**config.mk**
```make
export PLATFORM = ihp-sg13g2
export DESIGN_NAME = background_scan_reader_flat
export DESIGN_NICKNAME = d
export VERILOG_FILES = /design/src/rtl/background_scan_reader_if.sv /design/src/rtl/background_scan_reader.sv /design/src/flat_wrapper.sv
export SDC_FILE = /design/constraint.sdc
export NUM_CORES = 1
export LEC_CHECK = 0
export BUFFER_PORTS_ARGS = -buffer_cell sg13g2_buf_2
export CAP_MARGIN = 15
export CORE_UTILIZATION = 30
export CTS_CLUSTER_DIAMETER = 50
export DETAILED_ROUTE_END_ITERATION = 10
export PLACE_DENSITY_LB_ADDON = 0.2
export SLEW_MARGIN = 20
export SYNTH_ARGS = -nofsm -noshare
export SYNTH_HDL_FRONTEND = slang
export SYNTH_SLANG_ARGS = --single-unit
```
**constraint.sdc**
```tcl
create_clock -name clk -period 1.85 [get_ports clk]
set_input_delay 0.185 -clock clk [delete_from_list [all_inputs] [get_ports clk]]
set_output_delay 0.185 -clock clk [all_outputs]
set_load 0.005 [all_outputs]
```
**src/rtl/background_scan_reader_if.sv**
```systemverilog
// rtl/background_scan_reader_if.sv - memory port 2 and pixel stream bundle for background_scan_reader
interface background_scan_reader_if #(
    parameter int ADDR_W = 13,
    parameter int DATA_W = 16
) ();
    logic [ADDR_W-1:0] mem_address;
    logic              mem_chipselect;
    logic              mem_write;
    logic [1:0]        mem_byteenable;
    logic [DATA_W-1:0] mem_readdata;
    logic [DATA_W-1:0] pix_data;
    logic              pix_valid;
    logic              pix_ready;
    logic              pix_sop;
    logic              pix_eop;

    modport master (
        output mem_address, mem_chipselect, mem_write, mem_byteenable,
        input  mem_readdata,
        output pix_data, pix_valid, pix_sop, pix_eop,
        input  pix_ready
    );

    modport slave (
        input  mem_address, mem_chipselect, mem_write, mem_byteenable,
        output mem_readdata,
        input  pix_data, pix_valid, pix_sop, pix_eop,
        output pix_ready
    );
endinterface

```
**src/rtl/background_scan_reader.sv**
```systemverilog
// rtl/background_scan_reader.sv - scans the background memory and streams it upscaled by pixel replication
module background_scan_reader #(
    parameter int SRC_W     = 80,
    parameter int SRC_H     = 60,
    parameter int SCALE     = 4,
    parameter int ADDR_W    = 13,
    parameter int DATA_W    = 16,
    parameter int BASE_ADDR = 0
) (
    input  logic clk,
    input  logic reset,
    input  logic start,
    output logic busy,
    output logic done,
    background_scan_reader_if.master bus
);
    localparam int XW = (SRC_W > 1) ? $clog2(SRC_W) : 1;
    localparam int YW = (SRC_H > 1) ? $clog2(SRC_H) : 1;
    localparam int RW = $clog2(SCALE);
    localparam logic [XW-1:0]     X_LAST    = XW'(SRC_W - 1);
    localparam logic [YW-1:0]     Y_LAST    = YW'(SRC_H - 1);
    localparam logic [RW-1:0]     R_LAST    = RW'(SCALE - 1);
    localparam logic [ADDR_W-1:0] BASE      = ADDR_W'(BASE_ADDR);
    localparam logic [ADDR_W-1:0] LINE_STEP = ADDR_W'(SRC_W);

    typedef enum logic [1:0] {IDLE, SCAN, DONE} state_t;
    state_t state;

    logic [XW-1:0]     fetch_x;
    logic [RW-1:0]     fetch_pass;
    logic [YW-1:0]     fetch_y;
    logic [ADDR_W-1:0] line_base;
    logic              fetch_done;
    logic              rd_return;
    logic              cs_q;
    logic [ADDR_W-1:0] addr_q;

    logic [XW-1:0]     src_x;
    logic [YW-1:0]     src_y;
    logic [RW-1:0]     rep_x, rep_y;
    logic              cur_v, nxt_v;
    logic [DATA_W-1:0] cur_d, nxt_d;

    logic              accept, retire, last_beat, cur_v_n, nxt_v_n, issue;
    logic [XW-1:0]     fx_cur, fx_nx;
    logic [RW-1:0]     fp_cur, fp_nx;
    logic [YW-1:0]     fy_cur, fy_nx;
    logic [ADDR_W-1:0] lb_cur, lb_nx;
    logic              fdone_nx;

    always_comb begin
        accept    = cur_v & bus.pix_ready;
        retire    = accept & (rep_x == R_LAST);
        last_beat = retire & (src_x == X_LAST) & (rep_y == R_LAST) & (src_y == Y_LAST);

        // slot occupancy as it will stand after this edge
        cur_v_n = cur_v;
        nxt_v_n = nxt_v;
        if (retire) begin
            cur_v_n = nxt_v;
            nxt_v_n = 1'b0;
        end
        if (rd_return) begin
            if (!cur_v_n) cur_v_n = 1'b1;
            else          nxt_v_n = 1'b1;
        end

        // the first read of a frame is issued straight from IDLE using fresh counters
        if (state == IDLE) begin
            fx_cur = '0;
            fp_cur = '0;
            fy_cur = '0;
            lb_cur = BASE;
            issue  = start;
        end else begin
            fx_cur = fetch_x;
            fp_cur = fetch_pass;
            fy_cur = fetch_y;
            lb_cur = line_base;
            issue  = (state == SCAN) & ~fetch_done & ~cs_q & ~nxt_v_n;
        end

        fx_nx    = fx_cur + XW'(1);
        fp_nx    = fp_cur;
        fy_nx    = fy_cur;
        lb_nx    = lb_cur;
        fdone_nx = 1'b0;
        if (fx_cur == X_LAST) begin
            fx_nx = '0;
            if (fp_cur == R_LAST) begin
                fp_nx = '0;
                lb_nx = lb_cur + LINE_STEP;
                if (fy_cur == Y_LAST) fdone_nx = 1'b1;
                else                  fy_nx    = fy_cur + YW'(1);
            end else begin
                fp_nx = fp_cur + RW'(1);
            end
        end
    end

    always_ff @(posedge clk) begin
        if (reset) begin
            state      <= IDLE;
            busy       <= 1'b0;
            done       <= 1'b0;
            cs_q       <= 1'b0;
            addr_q     <= BASE;
            rd_return  <= 1'b0;
            fetch_x    <= '0;
            fetch_pass <= '0;
            fetch_y    <= '0;
            line_base  <= BASE;
            fetch_done <= 1'b0;
            src_x      <= '0;
            src_y      <= '0;
            rep_x      <= '0;
            rep_y      <= '0;
            cur_v      <= 1'b0;
            nxt_v      <= 1'b0;
            cur_d      <= '0;
            nxt_d      <= '0;
        end else begin
            done      <= 1'b0;
            rd_return <= cs_q;
            cs_q      <= issue;
            if (issue) begin
                addr_q     <= lb_cur + ADDR_W'(fx_cur);
                fetch_x    <= fx_nx;
                fetch_pass <= fp_nx;
                fetch_y    <= fy_nx;
                line_base  <= lb_nx;
                fetch_done <= fdone_nx;
            end

            case (state)
                IDLE: begin
                    if (start) begin
                        state <= SCAN;
                        busy  <= 1'b1;
                        src_x <= '0;
                        src_y <= '0;
                        rep_x <= '0;
                        rep_y <= '0;
                        cur_v <= 1'b0;
                        nxt_v <= 1'b0;
                    end
                end
                SCAN: begin
                    if (retire) begin
                        cur_v <= nxt_v;
                        cur_d <= nxt_d;
                        nxt_v <= 1'b0;
                    end
                    if (rd_return) begin
                        if (!cur_v || (retire && !nxt_v)) begin
                            cur_v <= 1'b1;
                            cur_d <= bus.mem_readdata;
                        end else begin
                            nxt_v <= 1'b1;
                            nxt_d <= bus.mem_readdata;
                        end
                    end
                    if (accept) begin
                        if (rep_x == R_LAST) begin
                            rep_x <= '0;
                            if (src_x == X_LAST) begin
                                src_x <= '0;
                                if (rep_y == R_LAST) begin
                                    rep_y <= '0;
                                    src_y <= src_y + YW'(1);
                                end else begin
                                    rep_y <= rep_y + RW'(1);
                                end
                            end else begin
                                src_x <= src_x + XW'(1);
                            end
                        end else begin
                            rep_x <= rep_x + RW'(1);
                        end
                    end
                    if (last_beat) begin
                        state <= DONE;
                        busy  <= 1'b0;
                        done  <= 1'b1;
                    end
                end
                default: state <= IDLE;
            endcase
        end
    end

    assign bus.mem_address    = addr_q;
    assign bus.mem_chipselect = cs_q;
    assign bus.mem_write      = 1'b0;
    assign bus.mem_byteenable = 2'b11;
    assign bus.pix_data       = cur_d;
    assign bus.pix_valid      = cur_v;
    assign bus.pix_sop        = cur_v & (src_x == '0) & (rep_x == '0) & (src_y == '0) & (rep_y == '0);
    assign bus.pix_eop        = cur_v & (src_x == X_LAST) & (rep_x == R_LAST) & (src_y == Y_LAST) & (rep_y == R_LAST);
endmodule

```
**src/flat_wrapper.sv**
```systemverilog
// flat-port wrapper written by rule: the top's interface ports become plain ports
module background_scan_reader_flat 
#(
    parameter int SRC_W     = 80,
    parameter int SRC_H     = 60,
    parameter int SCALE     = 4,
    parameter int ADDR_W    = 13,
    parameter int DATA_W    = 16,
    parameter int BASE_ADDR = 0
)
  (clk, reset, start, busy, done, bus_mem_address, bus_mem_chipselect, bus_mem_write, bus_mem_byteenable, bus_mem_readdata, bus_pix_data, bus_pix_valid, bus_pix_sop, bus_pix_eop, bus_pix_ready);
  background_scan_reader_if #(.ADDR_W(ADDR_W), .DATA_W(DATA_W)) bus_i ();
  input  logic clk;
  input  logic reset;
  input  logic start;
  output logic busy;
  output logic done;
  output wire logic [$bits(bus_i.mem_address)-1:0] bus_mem_address;
  output wire logic [$bits(bus_i.mem_chipselect)-1:0] bus_mem_chipselect;
  output wire logic [$bits(bus_i.mem_write)-1:0] bus_mem_write;
  output wire logic [$bits(bus_i.mem_byteenable)-1:0] bus_mem_byteenable;
  input wire logic [$bits(bus_i.mem_readdata)-1:0] bus_mem_readdata;
  output wire logic [$bits(bus_i.pix_data)-1:0] bus_pix_data;
  output wire logic [$bits(bus_i.pix_valid)-1:0] bus_pix_valid;
  output wire logic [$bits(bus_i.pix_sop)-1:0] bus_pix_sop;
  output wire logic [$bits(bus_i.pix_eop)-1:0] bus_pix_eop;
  input wire logic [$bits(bus_i.pix_ready)-1:0] bus_pix_ready;
  assign bus_mem_address = bus_i.mem_address;
  assign bus_mem_chipselect = bus_i.mem_chipselect;
  assign bus_mem_write = bus_i.mem_write;
  assign bus_mem_byteenable = bus_i.mem_byteenable;
  assign bus_i.mem_readdata = bus_mem_readdata;
  assign bus_pix_data = bus_i.pix_data;
  assign bus_pix_valid = bus_i.pix_valid;
  assign bus_pix_sop = bus_i.pix_sop;
  assign bus_pix_eop = bus_i.pix_eop;
  assign bus_i.pix_ready = bus_pix_ready;
  background_scan_reader #(.SRC_W(SRC_W), .SRC_H(SRC_H), .SCALE(SCALE), .ADDR_W(ADDR_W), .DATA_W(DATA_W), .BASE_ADDR(BASE_ADDR)) u_core (.clk(clk), .reset(reset), .start(start), .busy(busy), .done(done), .bus(bus_i));
endmodule
```
==> run_results.csv, run 1 <==
group,metric,value,unit
sta,grt_setup_unrepaired,"no",
drt,metal4_length,453,µm
final_layout,nets,829,
floorplanning,dieArea,47300,µm²
power,p_per_area,439,nW/µm²
floorplanning,pin_count,58,
global_route,grt_pass1_wl,32100,µm
floorplanning,core_region_area,32300,µm²
worst_hold_path,min_path_cells,2,
power,p_leak,1330,nW
clocking,clk_pin_slew,0.03,ns
drt,routedWlPerCell,24.5,µm
drt,first_pass_iters,4,
critical_path,cp_data_required_time,1.66,ns
synth,yosys-top-cells-area,"dfrbpq_1 (49%), o21ai_1 (7.3%), a21oi_1 (7.1%), nand2_1 (6.6%), nand3b_1 (3.1%)",
worst_hold_path,hold_start,"reset",
run_status,violations,"max-fanout violations",
global_route,antenna_found_initial,0,
critical_path,arrival,1.49,ns
sta,timing.hold.ws,0.0398,ns
clocking,cts_resized,0,
place,io_buffers,54,
place,gp_congestion,0.505,
synth,yosys_register_bits,99,
global_route,grtUsageTotal,5.82,%
final_layout,layoutNonFillerInstCount,820,
critical_path,r2r-start,"u_core.fetch_x[3]",
drt,wl,20100,µm
sta,hold_violations,0,
place,hpwl,15600,µm
drt,num_vias,4740,
drt,ant_nets,0,
critical_path,r2r_slack,0.21,ns
floorplanning,rows,47,
floorplanning,tap_cells,0,
final_layout,antennaDiodeCount,0,
sta,tightest_slew,0.363,ns
sta,period_needed,1.67,ns
sta,relSlewSlack,85.5,%
place,dp.cells,790,
critical_path,cp_max_fo,8,
synth,yosys_most_used_dff,"dfrbpq_1",
sta,fin_setup_tns,0,ns
drt,metal3WireLength,9100,µm
sta,max_freq,598,MHz
sta,drv_fanout,1,
critical_path,path_class,"flop to output port",
drt,dr.first_iter.drc_count,188,
floorplanning,start_util,30.9,%
synth,avgSynthCellArea,15.5,µm²
sta,period_share,90.4,%
global_route,grt_start_max_net_pins,17,
clocking,cts_hold_buffers,0,
sta,drv_slew,0,
synth,synth_most_common_cell,"dfrbpq_1",
critical_path,r2r_cells,9,
synth,syn_inst,646,
drt,wl_metal2,10500,µm
final_layout,drive_above_1_share,10.2,%
worst_hold_path,worst_hold_path_type,"input pin to flop",
sta,setup_viol,0,
worst_hold_path,hold_path_end,"u_core.nxt_d[10]",
clocking,cts_root_buf,"buf_8",
drt,vias_per_cell,5.78,
clocking,clockBufferDepth,2,
floorplanning,die_y,218,µm
clocking,cts_tree,"done",
flow_run,maxCapViolations,0,
clocking,htreeDepth,4,
final_layout,syn_to_final_growth,17.9,%
run_status,outcome,"finished with violations",
critical_path,r2r-end,"u_core.bus.mem_address[10]",
synth,yosys_warnings,1,
synth,ys_types,37,
clocking,clock-sinks,99,
synth,synth_top_area_share,48.5,%
critical_path,end_kind,"output port",
synth,yosysSeqAreaShare,48.5,%
critical_path,start_kind,"flop",
global_route,grt_pass1_vias,4874,
sta,fin_skew,0.00624,ns
clocking,postCtsSetupRepairBufs,0,
floorplanning,die-width,218,µm
global_route,grt_overflow,0,
synth,synth.cell_area,9990,µm²
power,ir_drop,6.45,mV
clocking,clkLatencyLatePin,0.30,ns
clocking,cts_made_buffers,17,
synth,synth_top_area_cell,"dfrbpq_1",
synth,synth_commonest_cells,"dfrbpq_1 (99), nand2_1 (91), o21ai_1 (80), a21oi_1 (78), nor2_1 (37)",
drt,drc_errors,0,
worst max-delay path, stage by stage (launching register included):
cell and delay, ns:
dfrbpq_1 0.26, nand4_1 0.19, nor4_1 0.20, nand4_1 0.24, nor2_1 0.17, buf_2 0.12
per-layer routing:
metal,vias up,share of wire [%],global-route usage [%]
Metal4,0,2.3,0
Metal2,2112,52,14.0
Metal1,2538,-,-
Metal5,-,0,0
Metal3,90,45,9.66
cells in the final DEF, fill, tap and decap left out, types with 24 or more instances in the layout:
cell / count
nand3b_1: 24
buf_1: 46
o21ai_1: 80
nand3_1: 25
nor2_1: 37
buf_2: 56
inv_1: 29
nand2_1: 91
tiehi: 101
dfrbpq_1: 99
a21oi_1: 78
worst max path at each step:
stage                     slack [ns]              start  cells past startpoint                         end
after global routing           0.005  u_core.fetch_x[3]                      9   u_core.bus.mem_address[7]
after floorplan                 0.50    u_core.state[0]                     10        u_core.line_base[12]
after CTS                       0.17    u_core.src_x[0]                      5                 bus_pix_eop
after detailed placement        0.23  u_core.fetch_x[3]                      9  u_core.bus.mem_address[10]
after global placement          0.23  u_core.fetch_x[2]                      8           u_core.fetch_y[1]
final                           0.18    u_core.src_x[0]                      5                 bus_pix_eop
cell families (layout without fill, tap and decap cells):
family	count (synthesis)	in the layout	share of synthesized area [%]
multiplexers	1	1	0.182
buffers and inverters	76	150	7.03
XOR/XNOR	24	24	3.49
flip-flops	99	99	48.5
AND/OR/NAND/NOR	269	269	24.2
other	2	102	0.145
AO/OA/AOI/OAI	175	175	16.4
area by class of cell:
class | count | area, µm²
clock inverters | 13 | 70.8
inverters | 18 | 102
clock buffers | 17 | 749
flip-flops and latches | 99 | 4850
repair buffers | 102 | 842
fillers | 2113 | 20500
multi-input cells | 469 | 4430
tie cells | 102 | 740
registers in the layout, summed over array words and instances, names as in the netlist, 2 cells and up:
signal,count
u_core.bus.mem_address,13
u_core.bus.pix_data,16
u_core.fetch_pass,2
u_core.fetch_x,7
u_core.fetch_y,6
u_core.line_base,13
u_core.nxt_d,16
u_core.rep_x,2
u_core.rep_y,2
u_core.src_x,7
u_core.src_y,6
u_core.state,2
stage by stage:
step           utilization, %  total power, mW  setup slack, ns  instance area (µm²)
6_report                 36.5             5.17            0.177                11800
5_1_grt                  36.5             5.34          0.00471                11800
4_1_cts                  36.5             5.22            0.170                11800
3_5_place_dp             33.9             3.21            0.228                11000
3_3_place_gp             33.9             3.21            0.234                11000
2_1_floorplan               -             3.13            0.496                10700
power breakdown:
part           internal (mW)  switching [mW]  total, mW
combinational         0.0696           0.169      0.238
clock                   1.32           0.673       1.99
sequential              2.93          0.0161       2.95
No activity file was read; power rests on OpenSTA's default activity.
==> run 2: changes to the inputs <==
- PLACE_DENSITY_LB_ADDON: 0.2 -> default
==> run_results.csv, run 2 (synthesis results as in run 1) <==
group,metric,value,unit
run_status,outcome,"finished with violations",
run_status,violations,"max-fanout violations",
drt,ant_nets,0,
final_layout,layoutNonFillerInstCount,825,
power,ir_drop,17.8,mV
global_route,antenna_found_initial,0,
clocking,cts_hold_buffers,0,
critical_path,r2r_slack,0.22,ns
clocking,clockBufferDepth,2,
drt,routedWlPerCell,23.3,µm
floorplanning,dieArea,47300,µm²
clocking,clkLatencyLatePin,0.30,ns
critical_path,cpMostUsedCell,"nand4_1",
floorplanning,rows,47,
floorplanning,die_y,218,µm
power,p_per_area,437,nW/µm²
place,gp_congestion,0.533,
critical_path,r2r-end,"u_core.bus.mem_address[8]",
place,io_buffers,54,
clocking,cts_tree,"done",
sta,period_needed,1.67,ns
final_layout,drive_above_1_share,10.3,%
worst_hold_path,hold_path_end,"u_core.nxt_d[9]",
clocking,postCtsSetupRepairBufs,0,
sta,worst_slack,0.179,ns
critical_path,cpMaxStageDelayCell,"dfrbpq_1",
floorplanning,tap_cells,0,
sta,grt_setup_unrepaired,"no",
critical_path,slowest_delay,0.26,ns
clocking,cts_resized,0,
critical_path,cp_max_fo,8,
clocking,cts_root_buf,"buf_8",
sta,fin_setup_tns,0,ns
critical_path,path_buf_inv,1,
floorplanning,die-width,218,µm
worst_hold_path,worst_hold_path_type,"input pin to flop",
drt,first_pass_iters,4,
final_layout,design_area,11800,µm²
place,place_area,11000,µm²
drt,num_vias,4712,
critical_path,arrival,1.49,ns
worst_hold_path,min_path_cells,3,
floorplanning,core_region_area,32300,µm²
critical_path,path_cells,"nand4_1 -> nor4_1 -> nand4_1 -> nor2_1 -> buf_2",
final_layout,nFillCells,2082,
critical_path,r2r_cells,8,
final_layout,nets,834,
global_route,grt_pass1_vias,4906,
sta,relSlewSlack,86.4,%
place,dp_slack,0.262,ns
global_route,grt_start_max_net_pins,17,
sta,max_freq,598,MHz
sta,hold_violations,0,
power,power.total,5.17,mW
clocking,cts_made_buffers,17,
floorplanning,start_util,30.9,%
sta,drv_slew,0,
global_route,grt_pass1_wl,30900,µm
power,p_leak,1330,nW
place,dp.cells,795,
critical_path,path_class,"flop to output port",
final_layout,syn_to_final_growth,18.3,%
final_layout,final_cell_mix,"tiehi (101), dfrbpq_1 (99), nand2_1 (91), o21ai_1 (80), a21oi_1 (78)",
drt,drc_errors,0,
final_layout,antennaDiodeCount,0,
clocking,htreeDepth,4,
final_layout,final_common_cell,"tiehi",
drt,vias_per_cell,5.71,
sta,period_share,90.3,%
drt,wl,19200,µm
global_route,grt_overflow,0,
critical_path,start_kind,"flop",
flow_run,maxCapViolations,0,
critical_path,path_delay_family,"simple AND/OR/NAND/NOR gates",
critical_path,end_kind,"output port",
sta,fin_skew,0.00999,ns
place,hpwl,15000,µm
global_route,grtUsageTotal,5.58,%
sta,setup_viol,0,
clocking,clk_pin_slew,0.03,ns
critical_path,cp_data_required_time,1.66,ns
sta,tightest_slew,0.341,ns
clocking,clock-sinks,99,
critical_path,r2r-start,"u_core.fetch_x[2]",
drt,dr.first_iter.drc_count,180,
floorplanning,pin_count,58,
worst_hold_path,hold_start,"bus_mem_readdata[9]",
sta,drv_fanout,1,
## run 2: changes by cell type in the layout (fill, tap and decap cells not counted)
cell   delta
buf_1     +4
buf_4     +1
## run 2: worst max path at each step
stage / from / end / depth (start not counted)
2_1_floorplan: u_core.state[0] / u_core.line_base[12] / 10
3_3_place_gp: u_core.fetch_x[0] / u_core.fetch_y[5] / 7
3_5_place_dp: u_core.fetch_x[2] / u_core.bus.mem_address[8] / 8
4_1_cts: u_core.src_x[0] / bus_pix_eop / 5
5_1_grt: u_core.src_x[0] / bus_pix_eop / 5
6_report: u_core.src_x[0] / bus_pix_eop / 5
## run 2: worst register-to-register path, delay by kind of cell, from the launching register on
kind	cells	stage delay [ns]
flip-flops	1	0.25
AND/OR/NAND/NOR	4	0.60
AO/OA/AOI/OAI	2	0.30
buffers and inverters	1	0.22
XOR/XNOR	1	0.15
## run 2: power by group
| group | total (mW) | switching [mW] | internal (mW) |
|---|---|---|---|
| logic | 0.240 | 0.167 | 0.0729 |
| registers | 2.95 | 0.0170 | 2.93 |
| clock network | 1.98 | 0.667 | 1.32 |
| total | 5.17 | 0.851 | 4.32 |
## run 2: metrics by stage
stage	util, %	hold WS, ns
4_1_cts	36.6	0.0439
5_1_grt	36.6	0.0427
3_5_place_dp	34.0	0.275
2_1_floorplan	-	0.270
6_report	36.6	0.0597
3_3_place_gp	34.0	0.272
## run 2: cell type report
type | count | area (µm²) | area share, %
clock buffer | 17 | 749 | 6.34
clock inverter | 13 | 70.8 | 0.598
inverter | 18 | 102 | 0.859
multi-input combinational | 469 | 4430 | 37.4
sequential | 99 | 4850 | 41.0
tie | 102 | 740 | 6.26
timing repair buffer | 107 | 885 | 7.49
## run 2: per-layer routing
metal / track usage [%] / wire [µm]
Metal2: 13.7 / 10100
Metal3: 9.10 / 8840
Metal4: 0.0186 / 234
Metal5: 0 / 0
==> run 3: changes to the inputs <==
- CORE_UTILIZATION: 30 -> 59
- PLACE_DENSITY: default -> 0.82
==> run_results.csv, run 3 (synthesis results as in run 1) <==
group,metric,value,unit
drt,wl,18400,µm
floorplanning,rows,34,
critical_path,cp_max_fo,8,
power,p_leak,376,nW
critical_path,slowest_delay,0.27,ns
floorplanning,core_region_area,16700,µm²
sta,drv_slew,0,
critical_path,path_class,"flop to output port",
global_route,grt_pass1_wl,29700,µm
worst_hold_path,worst_hold_path_type,"input pin to flop",
power,switching_share,16.9,%
place,gp_congestion,0.524,
critical_path,start_kind,"flop",
place,place_area,11000,µm²
drt,dr.max_layer_used,"Metal4",
drt,first_pass_iters,4,
global_route,antenna_found_initial,0,
sta,fin_setup_tns,0,ns
critical_path,cp_data_required_time,1.66,ns
drt,vias_per_cell,5.91,
drt,wl_metal2,10200,µm
global_route,grt_overflow,0,
sta,max_freq,604,MHz
power,seq_power_share,66.5,%
drt,drc_errors,0,
clocking,cts_root_buf,"buf_4",
power,p_per_area,384,nW/µm²
critical_path,arrival,1.47,ns
final_layout,drive_above_1_share,10.3,%
power,clockPowerShare,28.0,%
global_route,grtUsageTotal,9.49,%
drt,ant_nets,0,
clocking,clock-sinks,99,
power,internal_power,3.67,mW
power,pwr-share-comb,5.5,%
final_layout,syn_to_final_growth,15.3,%
final_layout,finalCoreUtilization,69.2,%
final_layout,nFillCells,796,
place,hpwl,14300,µm
drt,metal4_length,830,µm
sta,tightest_slew,0.395,ns
sta,period_needed,1.66,ns
place,io_buffers,54,
floorplanning,dieArea,27300,µm²
global_route,grt_pass1_vias,4768,
critical_path,cpMaxStageDelayCell,"dfrbpq_1",
sta,fin_skew,0.00503,ns
final_layout,final_cell_mix,"tiehi (101), dfrbpq_1 (99), nand2_1 (90), o21ai_1 (80), a21oi_1 (78)",
floorplanning,start_util,60.0,%
sta,period_share,89.5,%
clocking,postCtsSetupRepairBufs,0,
global_route,grt_start_max_net_pins,17,
flow_run,maxCapViolations,0,
drt,dr.first_iter.drc_count,354,
clocking,clkLatencyLatePin,0.34,ns
critical_path,end_kind,"output port",
final_layout,antennaDiodeCount,0,
drt,num_vias,4878,
sta,setup_viol,0,
final_layout,design_area,11500,µm²
clocking,cts_tree,"done",
drt,routedWlPerCell,22.3,µm
final_layout,nets,834,
floorplanning,die-width,165,µm
drt,metal3WireLength,7320,µm
power,p_sw,0.746,mW
sta,drv_fanout,1,
sta,relSlewSlack,84.3,%
critical_path,cpMostUsedCell,"nand4_1",
run_status,violations,"max-fanout violations",
final_layout,final_common_cell,"tiehi",
critical_path,path_cells,"nand4_1 -> nor4_1 -> nand4_1 -> nor2_1 -> buf_2",
floorplanning,tap_cells,0,
clocking,clockBufferDepth,2,
clocking,clk_pin_slew,0.04,ns
run_status,outcome,"finished with violations",
floorplanning,die_y,165,µm
clocking,cts_made_buffers,17,
floorplanning,pin_count,58,
clocking,htreeDepth,4,
sta,hold_violations,0,
sta,grt_setup_unrepaired,"no",
power,ir_drop,3.59,mV
==> run 3: critical path, delay by kind of cell (launching register included) <==
kind | cells | cell delay (ns)
flops | 1 | 0.27
simple gates | 4 | 0.75
buf+inv | 1 | 0.11
==> run 3: cell type report <==
| type | count | area, µm² | area share [%] |
|---|---|---|---|
| flip-flops and latches | 99 | 4850 | 42.1 |
| clock inverters | 13 | 70.8 | 0.614 |
| multi-input cells | 469 | 4440 | 38.6 |
| repair buffers | 107 | 922 | 8.00 |
| inverters | 18 | 102 | 0.882 |
| tie cells | 102 | 740 | 6.43 |
| clock buffers | 17 | 392 | 3.40 |
==> run 3: power by group through the flow <==
stage	Clock (mW)	Sequential (mW)	Combinational, mW
after floorplan	0	2.97	0.168
after global placement	0	2.97	0.224
after detailed placement	0	2.97	0.228
after CTS	1.27	2.94	0.230
after global routing	1.35	2.94	0.272
final	1.24	2.94	0.243
==> run 3: timing repair <==
item | CTS | global route
hold buffers | 0 | 5
gates resized for setup | 0 | 2
hold endpoints to repair | 0 | 5
setup endpoints to repair | 0 | 2
==> run 3: routing by layer <==
metal	GRT usage (%)	up-vias
Metal1	-	2540
Metal2	25.6	2168
Metal3	13.4	170
Metal4	0.338	0
Metal5	0	-
==> run 3: final timing paths <==
kind | start | end | slack [ns] | cells past startpoint
max | u_core.src_x[0] | bus_pix_eop | 0.19 | 5
min | bus_mem_readdata[9] | u_core.nxt_d[9] | 0.03 | 3
max reg2reg | u_core.fetch_x[2] | u_core.line_base[12] | 0.23 | 7
min reg2reg | u_core.bus.mem_address[4] | u_core.bus.mem_address[4] | 0.28 | 2
==> run 3: per-stage QoR <==
stage | hold WS [ns] | instances | worst slack [ns] | total power [mW]
6_report | 0.0251 | 825 | 0.195 | 4.42
5_1_grt | 0.000662 | 825 | 0.0131 | 4.56
3_5_place_dp | 0.277 | 790 | 0.191 | 3.20
4_1_cts | 0.0106 | 820 | 0.173 | 4.43
2_1_floorplan | 0.270 | 746 | 0.496 | 3.13
3_3_place_gp | 0.274 | 790 | 0.192 | 3.20
